--- config.mk ---
export PLATFORM = asap7
export DESIGN_NAME = gate_delay_meter
export DESIGN_NICKNAME = d
export VERILOG_FILES = /design/src/rtl/gate_delay_meter.sv
export SDC_FILE = /design/constraint.sdc
export NUM_CORES = 1
export LEC_CHECK = 0
export ABC_AREA = 1
export BUFFER_PORTS_ARGS = -buffer_cell BUFx2_ASAP7_75t_R
export CAP_MARGIN = 15
export CORE_MARGIN = 1.5
export CORE_UTILIZATION = 50
export CORNER = TC
export DETAILED_ROUTE_END_ITERATION = 16
export PLACE_DENSITY = 0.71
export SYNTH_ARGS = -nofsm -noshare
export SYNTH_HDL_FRONTEND = slang
export SYNTH_SLANG_ARGS = --single-unit
--- constraint.sdc ---
# times in ps, capacitances in fF
create_clock -name clk -period 622 [get_ports clk]
set_input_delay 31.1 -clock clk [delete_from_list [all_inputs] [get_ports clk]]
set_output_delay 31.1 -clock clk [all_outputs]
set_load 1 [all_outputs]
--- src/rtl/gate_delay_meter.sv ---
// Propagation-delay meter: counts clock edges from a stimulus change to each
// channel's response toggle, then reports per-channel delays, spread and slowest.
module gate_delay_meter #(
  parameter int CHANNELS = 2,
  parameter int STIM_W   = 2,
  parameter int CNT_W    = 8,
  parameter int IDX_W    = (CHANNELS > 1) ? $clog2(CHANNELS) : 1
) (
  input  logic                      clk,
  input  logic                      rst,
  input  logic                      en,
  input  logic [STIM_W-1:0]         stim,
  input  logic [CHANNELS-1:0]       resp,
  output logic                      busy,
  output logic                      meas_valid,
  output logic [CHANNELS*CNT_W-1:0] delay,
  output logic [CHANNELS-1:0]       timeout,
  output logic [CNT_W-1:0]          spread,
  output logic [IDX_W-1:0]          slowest,
  output logic                      overrun
);

  localparam logic [CNT_W-1:0] MAX = '1;

  typedef enum logic [1:0] {IDLE, MEASURE, REPORT} state_t;

  state_t                      r_state;
  state_t                      w_next;
  logic [STIM_W-1:0]           r_stim_q;
  logic [CHANNELS-1:0]         r_resp_q;
  logic [CNT_W-1:0]            r_cnt;
  logic [CHANNELS-1:0]         r_done;
  logic [CHANNELS*CNT_W-1:0]   r_delay;
  logic [CHANNELS-1:0]         r_timeout;
  logic [CNT_W-1:0]            r_spread;
  logic [IDX_W-1:0]            r_slowest;
  logic                        r_meas_valid;
  logic                        r_overrun;

  logic                        w_stim_evt;
  logic [CHANNELS-1:0]         w_resp_chg;
  logic [CHANNELS-1:0]         w_done_next;
  logic                        w_all_done;
  logic                        w_start;
  logic [CNT_W-1:0]            w_max;
  logic [CNT_W-1:0]            w_min;
  logic [CNT_W-1:0]            w_d;
  logic                        w_any;
  logic [IDX_W-1:0]            w_slow_idx;
  logic [CNT_W-1:0]            w_spread;
  logic [IDX_W-1:0]            w_slowest;

  assign w_stim_evt = (stim != r_stim_q);
  assign w_resp_chg = resp ^ r_resp_q;
  assign w_start    = (r_state == IDLE) && w_stim_evt && en;

  // Done bits as they will be after this edge; drives the REPORT transition.
  always_comb begin
    w_done_next = r_done;
    if (w_start) begin
      w_done_next = w_resp_chg;
    end else if (r_state == MEASURE && en) begin
      for (int i = 0; i < CHANNELS; i++) begin
        if (!r_done[i] && (w_resp_chg[i] || r_cnt == MAX)) w_done_next[i] = 1'b1;
      end
    end
    w_all_done = &w_done_next;
  end

  always_comb begin
    w_next = r_state;
    case (r_state)
      IDLE:    if (w_start) w_next = w_all_done ? REPORT : MEASURE;
      MEASURE: if (!en) w_next = IDLE;
               else if (w_all_done) w_next = REPORT;
      REPORT:  w_next = IDLE;
      default: w_next = IDLE;
    endcase
  end

  always_ff @(posedge clk or posedge rst) begin
    if (rst) r_state <= IDLE;
    else     r_state <= w_next;
  end

  // Timed-out channels are excluded; ties keep the lowest index as slowest.
  always_comb begin
    w_max      = '0;
    w_min      = '1;
    w_d        = '0;
    w_any      = 1'b0;
    w_slow_idx = '0;
    for (int i = 0; i < CHANNELS; i++) begin
      if (!r_timeout[i]) begin
        w_d = r_delay[i*CNT_W +: CNT_W];
        if (!w_any || w_d > w_max) begin
          w_max      = w_d;
          w_slow_idx = IDX_W'(i);
        end
        if (!w_any || w_d < w_min) w_min = w_d;
        w_any = 1'b1;
      end
    end
    w_spread  = w_any ? (w_max - w_min) : '0;
    w_slowest = w_any ? w_slow_idx : '0;
  end

  always_ff @(posedge clk or posedge rst) begin
    if (rst) begin
      r_stim_q     <= '0;
      r_resp_q     <= '0;
      r_cnt        <= '0;
      r_done       <= '0;
      r_delay      <= '0;
      r_timeout    <= '0;
      r_spread     <= '0;
      r_slowest    <= '0;
      r_meas_valid <= 1'b0;
      r_overrun    <= 1'b0;
    end else begin
      r_stim_q     <= stim;
      r_resp_q     <= resp;
      r_meas_valid <= 1'b0;
      r_done       <= (w_next == IDLE) ? '0 : w_done_next;
      if (w_stim_evt && r_state != IDLE) r_overrun <= 1'b1;
      case (r_state)
        IDLE: begin
          if (w_start) begin
            r_cnt     <= CNT_W'(1);
            r_timeout <= '0;
            for (int i = 0; i < CHANNELS; i++) begin
              if (w_resp_chg[i]) r_delay[i*CNT_W +: CNT_W] <= '0;
            end
          end
        end
        MEASURE: begin
          if (en) begin
            if (r_cnt != MAX) r_cnt <= r_cnt + 1'b1;
            for (int i = 0; i < CHANNELS; i++) begin
              if (!r_done[i]) begin
                if (w_resp_chg[i]) begin
                  r_delay[i*CNT_W +: CNT_W] <= r_cnt;
                end else if (r_cnt == MAX) begin
                  r_delay[i*CNT_W +: CNT_W] <= MAX;
                  r_timeout[i]              <= 1'b1;
                end
              end
            end
          end
        end
        REPORT: begin
          if (en) begin
            r_spread     <= w_spread;
            r_slowest    <= w_slowest;
            r_meas_valid <= 1'b1;
          end
        end
        default: ;
      endcase
    end
  end

  assign busy       = (r_state != IDLE);
  assign meas_valid = r_meas_valid;
  assign delay      = r_delay;
  assign timeout    = r_timeout;
  assign spread     = r_spread;
  assign slowest    = r_slowest;
  assign overrun    = r_overrun;

endmodule

==> metrics.txt <==
status=completed; Max-Slew Margin vs Limit=between 40% and 50%; DRT iter0 DRCs=87; startpoint types=register; Critical path origin=timeout[0]; min Tclk post-route=approximately 560 ps; Top Usage Layer GRT=M3; area grow syn2layout=10.8%; DP HPWL=823 um; GPL Wtd Cong=between 0.5 and 0.6; largest net degree at the start of global routing=between 40 and 50; Worst Max-Slew Pin Slew=roughly 190 ps; FF+latch area=around 17 um^2; GRT M3 Usage=between 10% and 20%; Final Slew Violations=0; wirelength, routed=a little over 1000 um; clk_skew=between 7 and 8 ps; flops & latches, synth=45; Post-synth ARST share=100%; M4 wire length=42 um; layout cell share with drive strength beyond 1=around 27%; # port buffers=36; Synth Flop Type=DFFASRHQNx1; CTS root buffer=BUFx2; Hold Vio Cnt, Final=0; antenna-violating nets left=0; I/O Pins=37; worst-path fanout max=24; CTS H-tree lvls=2; n_diodes=0; Post-Synthesis Cells=440; period utilization=around 90%; Fill cells=between 600 and 700; RSZ-0062 raised after global routing=false; worst skew pair latency=58 ps; Initial Util=between 50 and 60%; Die H=13.6 um; worst hold path class=input pin to asynchronous set/reset pin; first-pass GRT wire length=1650 um; r2r startpoint=timeout[0]; WL M2=396 um; Die X=about 14 um; Rows=38; CP most frequent cell=NAND2x1; TritonCTS clock tree=built; Worst-path clk slew=roughly 46 ps; CTS Hold Bufs=12; crit path capture type=register; clock buffer depth=2; M3 Wirelength=roughly 540 um; setup bufs post-CTS=0; First-pass DRT Iterations=3; cts bufs inserted=5; Global Route Usage Sum=a little under 7%; Yosys cell types=34; Critical Path RT=~670 ps; Congestion Overflow GR=0; Core ar.=approximately 110 um^2; multi-input logic area=32.6 um^2; Setup TNS Final=0 ps; Avg Vias per Cell=about 6.5; Yosys warning count=1; Nets=between 500 and 600; M4 Track Usage GR=1.14%; CP cell instances=BUFx3, NAND2x1, XOR2x2, NOR2x1, NAND2x1, AOI21x1, NOR2x1, OAI21x1, NAND2x1, OA21x2, NAND2x1, INVx1, FAx1, INVx1, OA21x2, XNOR2x1, AO21x1; Vias=3871; max_cap viols=0; Crit path largest cell delay=between 90 and 100 ps; Remaining DRCs=0; WL/cell=about 1.7 um; Seq/Total Area, Yosys=between 30% and 40%; final setup fails=0; syn avg cell area=0.127 um^2; Worst path slowest cell=DFFASRHQNx1; post-CTS sizing=0; Mapped Area=between 50 and 60 um^2; Sink Count=45; WS Path Type=register to register; fmax=~1800 MHz; GRT M2 Usage=about 15%; Worst Path Arrival=approximately 600 ps; vias in the first global route=between 3000 and 4000; total die area=~180 um^2
[routing by layer]
metal	vias to the layer above	share of wire, %
M5	0	3.3
M2	2188	39
M3	119	53
M6	0	0
M7	-	0
M4	35	4.1
M1	1529	-
[cells in the final DEF (no fill, tap or decap)]
master        n
INVx1        63
AO22x1        4
INVx4         2
XOR2x1        1
OA21x2       12
XNOR2x1       1
NOR3x1        2
AOI211x1      2
AND3x1       17
NOR2x1       41
INVx6         1
NAND3x1      10
BUFx3         1
INVx5         1
TIEHIx1      45
AOI21x1      52
OA211x2      14
NAND2x2       7
AO32x1        4
DFFASRHQNx1  45
XNOR2x2       5
NOR2x2        4
AO21x1       17
NAND2x1      42
AO21x2        1
AND2x2       15
XOR2x2       12
OAI21x1      30
FAx1          1
INVx3         3
INVx2         9
OR3x1         4
BUFx2        53
[sequential cells by signal, indices dropped and copies added, names as in the netlist]
signal / cells
delay: 16
meas_valid: 1
overrun: 1
r_cnt: 8
r_done: 2
r_resp_q: 2
r_state: 2
r_stim_q: 2
slowest: 1
spread: 8
timeout: 2
[worst max-delay path: cells and delay by family (launching register included)]
| kind | cells | cell delay [ps] |
|---|---|---|
| AOI/OAI and AO/OA | 5 | 121 |
| xor gates and xnor gates | 2 | 62 |
| adders and majority gates | 1 | 36 |
| buffers and inverters | 3 | 96 |
| DFF | 1 | 97 |
| and+or+nand+nor | 6 | 125 |
[Yosys cell counts, types with 6 or more instances]
master / instances / area share, %
OA21x2: 12 / 2.2
NAND2x1: 42 / 6.6
OAI21x1: 30 / 6.3
AOI21x1: 52 / 11
BUFx3: 6 / 0.94
INVx1: 64 / 5.0
AND2x2: 15 / 2.4
XOR2x2: 12 / 3.5
AND3x1: 17 / 2.7
DFFASRHQNx1: 45 / 31
NAND3x1: 10 / 2.9
NAND2x2: 7 / 1.8
NOR2x1: 41 / 6.4
OA211x2: 14 / 2.9
BUFx2: 9 / 1.2
AO21x1: 17 / 2.7
INVx2: 8 / 0.84
[per-stage QoR]
step	instance area (um^2)	utilization (%)	worst slack, ps	hold WS (ps)	std cells
after floorplan	57.6	-	147	20.7	484
after global placement	60.2	55.7	77.1	38.3	577
after detailed placement	60.2	55.7	71.3	38.7	577
after CTS	61.7	57.1	68.9	13.0	597
after global routing	61.7	57.1	43.1	13.0	597
final	61.7	57.1	64.5	11.9	597
[cell families after synthesis]
| family | Yosys count | synth area share (%) |
|---|---|---|
| AOI/OAI and AO/OA | 136 | 27.6 |
| DFF | 45 | 30.6 |
| adders and majority gates | 1 | 0.367 |
| other | 1 | 0.0786 |
| buffers and inverters | 96 | 10.8 |
| xor gates and xnor gates | 19 | 5.53 |
| and+or+nand+nor | 142 | 25.0 |
[area by class of cell]
cell class	count	area share [%]
Clock inverter	3	0.426
Clock buffer	5	0.591
Multi-Input combinational cell	298	52.8
Sequential cell	45	27.7
Tap cell	76	3.59
Inverter	76	5.89
Timing Repair Buffer	49	5.82
Tie cell	45	3.19
[path summary, 6_finish.rpt]
| kind | to | slack (ps) | cells after the start |
|---|---|---|---|
| worst min register to register | overrun | 55 | 1 |
| min in group clk | r_resp_q[0] | 18 | 4 |
| worst min-delay path | r_state[1] | 12 | 2 |
| worst max-delay path | spread[4] | 65 | 17 |
| max in group asynchronous | delay[8] | 568 | 2 |
| worst max register to register | spread[4] | 65 | 17 |
Power is not shown: default switching activity piles up to over one toggle a cycle in this logic, so the estimate is an artifact.
